**config.mk**
```make
export PLATFORM = ihp-sg13g2
export DESIGN_NAME = cipher_stream_ctrl
export DESIGN_NICKNAME = d
export VERILOG_FILES = /design/src/rtl/cipher_stream_ctrl.sv
export SDC_FILE = /design/constraint.sdc
export NUM_CORES = 1
export LEC_CHECK = 0
export BUFFER_PORTS_ARGS = -buffer_cell sg13g2_buf_2
export CORE_UTILIZATION = 50
export CTS_CLUSTER_SIZE = 8
export DETAILED_ROUTE_END_ITERATION = 10
export GPL_TIMING_DRIVEN = 0
export HOLD_SLACK_MARGIN = 0.15
export PLACE_DENSITY = 0.67
export SYNTH_ARGS = -nofsm -noshare
export SYNTH_HDL_FRONTEND = slang
export SYNTH_SLANG_ARGS = --single-unit
export TNS_END_PERCENT = 1
```
**constraint.sdc**
```tcl
create_clock -name clk -period 4 [get_ports clk]
set_input_delay 0.4 -clock clk [delete_from_list [all_inputs] [get_ports clk]]
set_output_delay 0.4 -clock clk [all_outputs]
set_load 0.1 [all_outputs]
```
**src/rtl/cipher_stream_ctrl.sv**
```systemverilog
// cipher_stream_ctrl: per-message Caesar sequencer with a shared decrypt unit and an output FIFO
module cipher_stream_ctrl #(
    parameter int DEPTH = 4,
    parameter int MSG_MAX = 16,
    localparam int LW = $clog2(MSG_MAX + 1)
) (
    input  logic          clk,
    input  logic          rst,
    input  logic          i_start,
    input  logic          i_mode,
    input  logic [7:0]    i_key,
    input  logic [LW-1:0] i_len,
    input  logic          i_in_valid,
    input  logic [7:0]    i_in_data,
    output logic          o_in_ready,
    output logic          o_out_valid,
    output logic [7:0]    o_out_data,
    output logic          o_out_last,
    input  logic          i_out_ready,
    output logic          o_busy,
    output logic          o_done
);
    localparam int PW = $clog2(DEPTH);
    localparam int CW = $clog2(DEPTH + 1);

    typedef enum logic [1:0] {IDLE, RUN, DRAIN} state_t;

    state_t        r_state, w_state_nxt;
    logic          r_done, w_done_nxt;
    logic [7:0]    r_shift;
    logic [LW-1:0] r_rem;
    logic [8:0]    r_mem [DEPTH];
    logic [PW-1:0] r_wr_ptr, r_rd_ptr;
    logic [CW-1:0] r_cnt;
    logic          w_full, w_wr, w_rd;
    logic [8:0]    w_head;
    logic [7:0]    w_s26, w_s10;

    // Shifts backwards within the char's class (A-Z, a-z, 0-9); anything else passes through.
    function automatic logic [7:0] f_dec(input logic [7:0] c, input logic [7:0] s26,
                                         input logic [7:0] s10);
        logic [7:0] b, m, s, o;
        b = 8'd0;
        m = 8'd26;
        s = s26;
        if (c >= "A" && c <= "Z") b = "A";
        else if (c >= "a" && c <= "z") b = "a";
        else if (c >= "0" && c <= "9") begin
            b = "0";
            m = 8'd10;
            s = s10;
        end
        o = c - b;
        return (b == 8'd0) ? c : b + ((o >= s) ? o - s : o + m - s);
    endfunction

    assign w_s26       = r_shift % 8'd26;
    assign w_s10       = r_shift % 8'd10;
    assign w_full      = r_cnt == CW'(DEPTH);
    assign o_out_valid = r_cnt != '0;
    assign w_head      = r_mem[r_rd_ptr];
    assign o_out_data  = o_out_valid ? w_head[7:0] : 8'd0;
    assign o_out_last  = o_out_valid & w_head[8];
    assign w_wr        = i_in_valid & o_in_ready;
    assign w_rd        = o_out_valid & i_out_ready;
    assign o_busy      = r_state != IDLE;
    assign o_done      = r_done;

    // State register and the registered done pulse.
    always_ff @(posedge clk) begin
        if (rst) begin
            r_state <= IDLE;
            r_done  <= 1'b0;
        end else begin
            r_state <= w_state_nxt;
            r_done  <= w_done_nxt;
        end
    end

    // Next state, done request and input-side ready.
    always_comb begin
        w_state_nxt = r_state;
        w_done_nxt  = 1'b0;
        o_in_ready  = (r_state == RUN) && !w_full && (r_rem != '0);
        case (r_state)
            IDLE: if (i_start) begin
                if (i_len == '0) w_done_nxt = 1'b1;
                else w_state_nxt = RUN;
            end
            RUN: if (w_wr && r_rem == LW'(1)) w_state_nxt = DRAIN;
            DRAIN: if (w_rd && w_head[8]) begin
                w_state_nxt = IDLE;
                w_done_nxt  = 1'b1;
            end
            default: w_state_nxt = IDLE;
        endcase
    end

    // Per-message shift and remaining-char count; encrypt uses a shift congruent to -key.
    always_ff @(posedge clk) begin
        if (rst) begin
            r_shift <= 8'd0;
            r_rem   <= '0;
        end else if (r_state == IDLE && i_start) begin
            r_shift <= i_mode ? (8'd130 - (i_key % 8'd130)) % 8'd130 : i_key;
            r_rem   <= i_len;
        end else if (w_wr) begin
            r_rem   <= r_rem - LW'(1);
        end
    end

    // FIFO storage; stale entries are never visible since the head is gated by occupancy.
    always_ff @(posedge clk) begin
        if (w_wr) r_mem[r_wr_ptr] <= {r_rem == LW'(1), f_dec(i_in_data, w_s26, w_s10)};
    end

    // FIFO pointers and occupancy; concurrent read and write leave occupancy unchanged.
    always_ff @(posedge clk) begin
        if (rst) begin
            r_wr_ptr <= '0;
            r_rd_ptr <= '0;
            r_cnt    <= '0;
        end else begin
            if (w_wr) r_wr_ptr <= r_wr_ptr + 1'b1;
            if (w_rd) r_rd_ptr <= r_rd_ptr + 1'b1;
            r_cnt <= r_cnt + CW'(w_wr) - CW'(w_rd);
        end
    end
endmodule

```
==> reports/qor.yml, run 1 <==
status: "finished with violations"
violations: "max-fanout violations"
tns_ps: 0
grt_start_max_net_pins: 17
holdPathEnd: "r_rem[3]"
tightestPinTransition_ps: 665.2
p_leak_uw: 0.5328
portBuffers: 30
postCtsSetupBuffers: 0
synth_top_cell_by_area: "dfrbpq_1"
die-area_um2: 30240
max_slew_margin_pct: 73.47
dp_hpwl_um: 16500
cts_resized: 0
diodes: 0
pre_cts_slack_ps: 685.9
routedWlPerCell_um: 24.07
rows: 36
synth_flop_cell: "dfrbpq_1"
max-clock-path-buffers: 2
coreArea_um2: 18810
rsz0062_at_grt: "false"
cp-start-kind: "flop"
cts_made_buffers: 17
setup-violations-final: 0
cts_tree: "done"
synthDistinctLibCells: 39
wl_metal3_um: 9334
hold_path.class: "primary input to flop"
path_max_fanout: 8
drc: 0
worstSetupStartpoint: "r_shift[7]"
final_hold_viol_count: 0
wl_metal2_um: 10300
place.gp.congestion: 0.5222
holdPathStages: 3
ant_nets: 0
grt_pass1_vias: 5368
r2r_start: "r_shift[7]"
viasPerCell: 6.392
taps: 0
fin_crit_sh_pct: 85.33
r2r_slack_ps: 590
netlist_area_um2: 9645
routed_wl_um: 20510
irDropWorstVdd_v: 0.002588
synth_area_leaders: "dfrbpq_1 (31%), o21ai_1 (6.4%), nand2_1 (5.4%)"
holdWs_ps: 272.5
die_w_um: 173.9
skew_ps: 6.061
power.density_nw_per_um2: 173.1
antenna_found_initial: 0
r2r_end: "r_mem[3][3]"
final_common_cell: "buf_1"
final_cell_mix: "buf_1 (73), nand2_1 (72), o21ai_1 (68), dfrbpq_1 (61), tiehi (61)"
drtPass1Iterations: 5
wl_metal4_um: 869
synth.top_cell.area_share_pct: 30.98
ys_seq_area_share_pct: 30.98
required_ps: 4180
io_pins: 40
cp.arrival_ps: 3590
fin_crit_ps: 3413
htree_levels: 4
grt_usage_pct: 9.184
fmax_mhz: 293.0
drtIter0Drc: 369
drv_fanout: 1
max-cap-violations: 0
slew_viol_final: 0
post-route-util_pct: 58.67
synthCells: 704
globalRoute.totalOverflow: 0
ys_seq_elements: 61
yosysWarnings: 1
clock_latency_ps: 330
cts_sinks: 61
final_nets: 878
cts-root-buf: "buf_4"
die_h_um: 173.9
setup_slack_ps: 586.6
criticalPathCategory: "flop to flop"
rr_worst_depth: 19
post_synth.cell_area_avg_um2: 13.70
cts_hold_buf: 0
drive_gt1_share_pct: 9.624
p_total_uw: 1911
clk_pin_slew_worst_paths_ps: 30
end_kind: "flop"
start_util_pct: 51.27
hp-start: "i_len[3]"
area_growth_pct: 14.43
grt_pass1_wl_um: 33020
vias: 5446
-- power breakdown --
part	total (uW)	internal, uW	switching [uW]
clock	471	302	168
sequential	947	920	27.7
combinational	493	219	274
total	1910	1440	469
-- cell families (layout without fill, tap and decap cells) --
kind of cell,Yosys count,after routing,share of synthesized area [%]
AO/OA/AOI/OAI,174,174,18.52
multiplexers,33,33,8.071
buffers and inverters,84,172,7.845
XOR/XNOR,31,31,4.666
AND/OR/NAND/NOR,320,320,29.84
other,1,61,0.07525
flip-flops,61,61,30.98
-- cell type report --
type	count	area, um^2
Fill cell	1094	7775
Multi-Input combinational cell	558	5893
Sequential cell	61	2988
Buffer	62	636.9
Timing Repair Buffer	68	547.9
Tie cell	61	442.7
Clock buffer	17	391.9
Inverter	22	119.8
Clock inverter	3	16.33
-- cell usage after synthesis (all sizes together), types with 12 or more instances --
master and number:
nor2 55, a21o 12, nor2b 43, nand3 15
nand2 73, xnor2 22, and2 18, a221oi 22
nand4 12, dfrbpq 61, buf 62, or2 12
inv 22, nor3 24, mux2 24, nand2b 26
a22oi 22, a21oi 50, o21ai 68
-- worst max path at each step --
stage             endpoint  slack [ps]  depth (start not counted)
2_1_floorplan  r_mem[0][4]        1540                         16
3_3_place_gp   r_mem[1][4]        1000                         17
3_5_place_dp   r_mem[2][3]         690                         19
4_1_cts        r_mem[2][3]         660                         19
5_1_grt        r_mem[2][3]         310                         19
6_report       r_mem[3][3]         590                         19
-- sequential cells by signal, summed over array words and instances, names as in the netlist, named ones only --
signal	cells
o_done	1
r_cnt	3
r_wr_ptr	2
r_rem	5
r_shift	8
r_state	2
r_mem	36
r_rd_ptr	2
-- through the flow --
stage,area (um^2),std cells
after floorplan,10080,764
after global placement,10350,794
after detailed placement,10630,832
after CTS,11040,852
after global routing,11040,852
final,11040,852
-- critical path, cell delays in order (launching register included) --
cell and delay, ps:
dfrbpq_1 190, buf_8 70, buf_1 190, buf_16 130, buf_1 170, buf_4 160, buf_1 180, nor3_1 100
or2_1 120, a221oi_1 120, a22oi_1 130, o21ai_1 220, nand3_1 160, a221oi_1 290, or4_2 200, mux2_1 120
nand3_1 190, nor3_2 300, o21ai_1 130, a221oi_1 110
-- routing by layer --
metal | vias to the layer above | share of wire [%] | track usage, %
Metal3 | 183 | 46 | 14.68
Metal1 | 2759 | - | -
Metal4 | 0 | 4.2 | 0.07440
Metal2 | 2504 | 50 | 22.90
Metal5 | - | 0 | 0
Power figures use the tool's default switching activity.
==> inputs of run 2 (changes only) <==
--- a/config.mk
+++ b/config.mk
@@ -6,12 +6,13 @@
 export NUM_CORES = 1
 export LEC_CHECK = 0
 export BUFFER_PORTS_ARGS = -buffer_cell sg13g2_buf_2
-export CORE_UTILIZATION = 50
+export CORE_UTILIZATION = 45
+export CTS_BUF_LIST = sg13g2_buf_16
 export CTS_CLUSTER_SIZE = 8
 export DETAILED_ROUTE_END_ITERATION = 10
 export GPL_TIMING_DRIVEN = 0
 export HOLD_SLACK_MARGIN = 0.15
-export PLACE_DENSITY = 0.67
+export PLACE_DENSITY = 0.62
 export SYNTH_ARGS = -nofsm -noshare
 export SYNTH_HDL_FRONTEND = slang
 export SYNTH_SLANG_ARGS = --single-unit
==> run 2 against run 1 <==
Against the previous run: the run still ends with max-fanout violations unresolved; routed wire length is 2.6% higher; first-iteration DRC count is 18% higher; clock skew increased by 4.4 ps; sequential cell count unchanged; register-to-register slack better by 40 ps; clock power is 79% higher; fmax is 1.3% higher; final cell count did not move; critical path depth up 3; die area is 8.8% higher; global-route usage down 0.54 points; count of clock-buffer cells in the layout unchanged; critical path type unchanged; largest power group unchanged.
==> reports/qor.yml, run 2 (synthesis results as in run 1) <==
status: "finished with violations"
violations: "max-fanout violations"
ant_nets: 0
tns_ps: 0
grt_pass1_wl_um: 33790
final_hold_viol_count: 0
grt_pass1_vias: 5459
viasPerCell: 6.311
fmax_mhz: 296.7
cts_hold_buf: 0
wl_metal4_um: 1011
drc: 0
final_cell_mix: "buf_1 (73), nand2_1 (72), o21ai_1 (68), dfrbpq_1 (61), tiehi (61)"
crit_slowest_cell: "nor3_1"
place_area_um2: 10630
grt_start_max_net_pins: 17
critical_path_buf_inv_count: 9
drtIter0Drc: 435
routed_wl_um: 21040
r2r_slack_ps: 630
path_common_cell: "buf_1"
area_growth_pct: 18.36
grt_usage_pct: 8.647
drive_gt1_share_pct: 9.624
cts_resized: 0
power.density_nw_per_um2: 199.8
antenna_found_initial: 0
cts_made_buffers: 17
path_max_fanout: 8
rr_worst_depth: 22
cts_sinks: 61
max_stage_delay_ps: 290
cts_tree: "done"
irDropWorstVdd_v: 0.002510
portBuffers: 30
final_common_cell: "buf_1"
rsz0062_at_grt: "false"
clk_pin_slew_worst_paths_ps: 20
holdPathStages: 2
required_ps: 4080
dp_hpwl_um: 16640
drv_fanout: 1
die_h_um: 181.4
final_area_um2: 11420
taps: 0
max-clock-path-buffers: 2
postCtsSetupBuffers: 0
die_w_um: 181.4
largest-register: "r_mem"
fin_crit_sh_pct: 84.26
p_total_uw: 2281
gr-usage-metal4_pct: 0.4373
coreArea_um2: 20960
vias: 5377
setup-violations-final: 0
wl_metal3_um: 9451
max-cap-violations: 0
cp-start-kind: "flop"
routedWlPerCell_um: 24.69
die-area_um2: 32910
worstPathCellList: "buf_8 -> buf_1 -> buf_16 -> buf_1 -> buf_4 -> buf_1 -> nor2_1 -> a22oi_1 -> a221oi_1 -> o21ai_1 -> o21ai_1 -> a221oi_1 -> or2_1 -> buf_1 -> a221oi_1 -> nand2b_1 -> a22oi_1 -> buf_2 -> buf_1 -> nor4_1 -> nor3_1 -> o21ai_1"
diodes: 0
p_leak_uw: 0.6529
top_usage_layer: "Metal2"
hold_path.class: "flop to flop"
io_pins: 40
cp.arrival_ps: 3450
fin_crit_ps: 3370
end_kind: "flop"
start_util_pct: 46.02
grt_util_metal3_pct: 13.89
cp.depth: 22
skew_ps: 10.46
globalRoute.totalOverflow: 0
htree_levels: 4
clock_latency_ps: 210
slew_viol_final: 0
path_delay_family: "buffers and inverters"
cts-root-buf: "buf_16"
final_nets: 878
largest_register_ffs: 36
gr-usage-metal2_pct: 21.12
drtPass1Iterations: 5
place.gp.congestion: 0.5184
wl_metal2_um: 10550
rows: 38
tightestPinTransition_ps: 630.1
reg.largest.list: "r_mem (36), r_shift (8), r_rem (5)"
max_slew_margin_pct: 74.87
criticalPathCategory: "flop to flop"
[run 2: cell types whose count changed in the layout (fill, tap and decap cells not counted)]
cell	change
buf_4	-1
buf_8	-16
buf_16	+17
[run 2: layout make-up]
class	instances	area (um^2)
fill	1235	9544
multi-input combinational	558	5893
sequential	61	2988
clock buffer	17	771.1
buffer	62	636.9
timing repair buffer	68	547.9
tie	61	442.7
inverter	22	119.8
clock inverter	3	16.33
[run 2: worst paths after layout]
kind,start,to
worst max-delay path,r_shift[7],r_mem[3][4]
worst min register to register,r_mem[1][1],r_mem[1][1]
worst max register to register,r_shift[7],r_mem[3][4]
worst min-delay path,r_mem[1][1],r_mem[1][1]
[run 2: layer usage]
layer | up-vias | part of all wire [%]
Metal1 | 2770 | -
Metal3 | 171 | 45
Metal4 | 2 | 4.8
Metal2 | 2434 | 50
Metal5 | - | 0.14
[run 2: tightest hold or removal path, stage by stage, from the launching register on]
cell      delay [ps]
dfrbpq_1         170
nand2_1           40
o21ai_1           40
[run 2: metrics by stage]
stage | worst slack, ps | util [%] | hold WS, ps | instances
floorplan | 1543 | - | 262.1 | 764
global placement | 1021 | 49.39 | 274.7 | 794
detailed placement | 668.2 | 50.71 | 278.5 | 832
CTS | 669.1 | 54.47 | 284.8 | 852
global route | 333.4 | 54.47 | 300.4 | 852
finish | 629.6 | 54.47 | 281.1 | 852
[run 2: report_power, final]
group          total [uW]  switching, uW  internal [uW]
logic                 491            272            219
clock network         842            228            614
registers             948           26.9            921
total                2280            527           1750
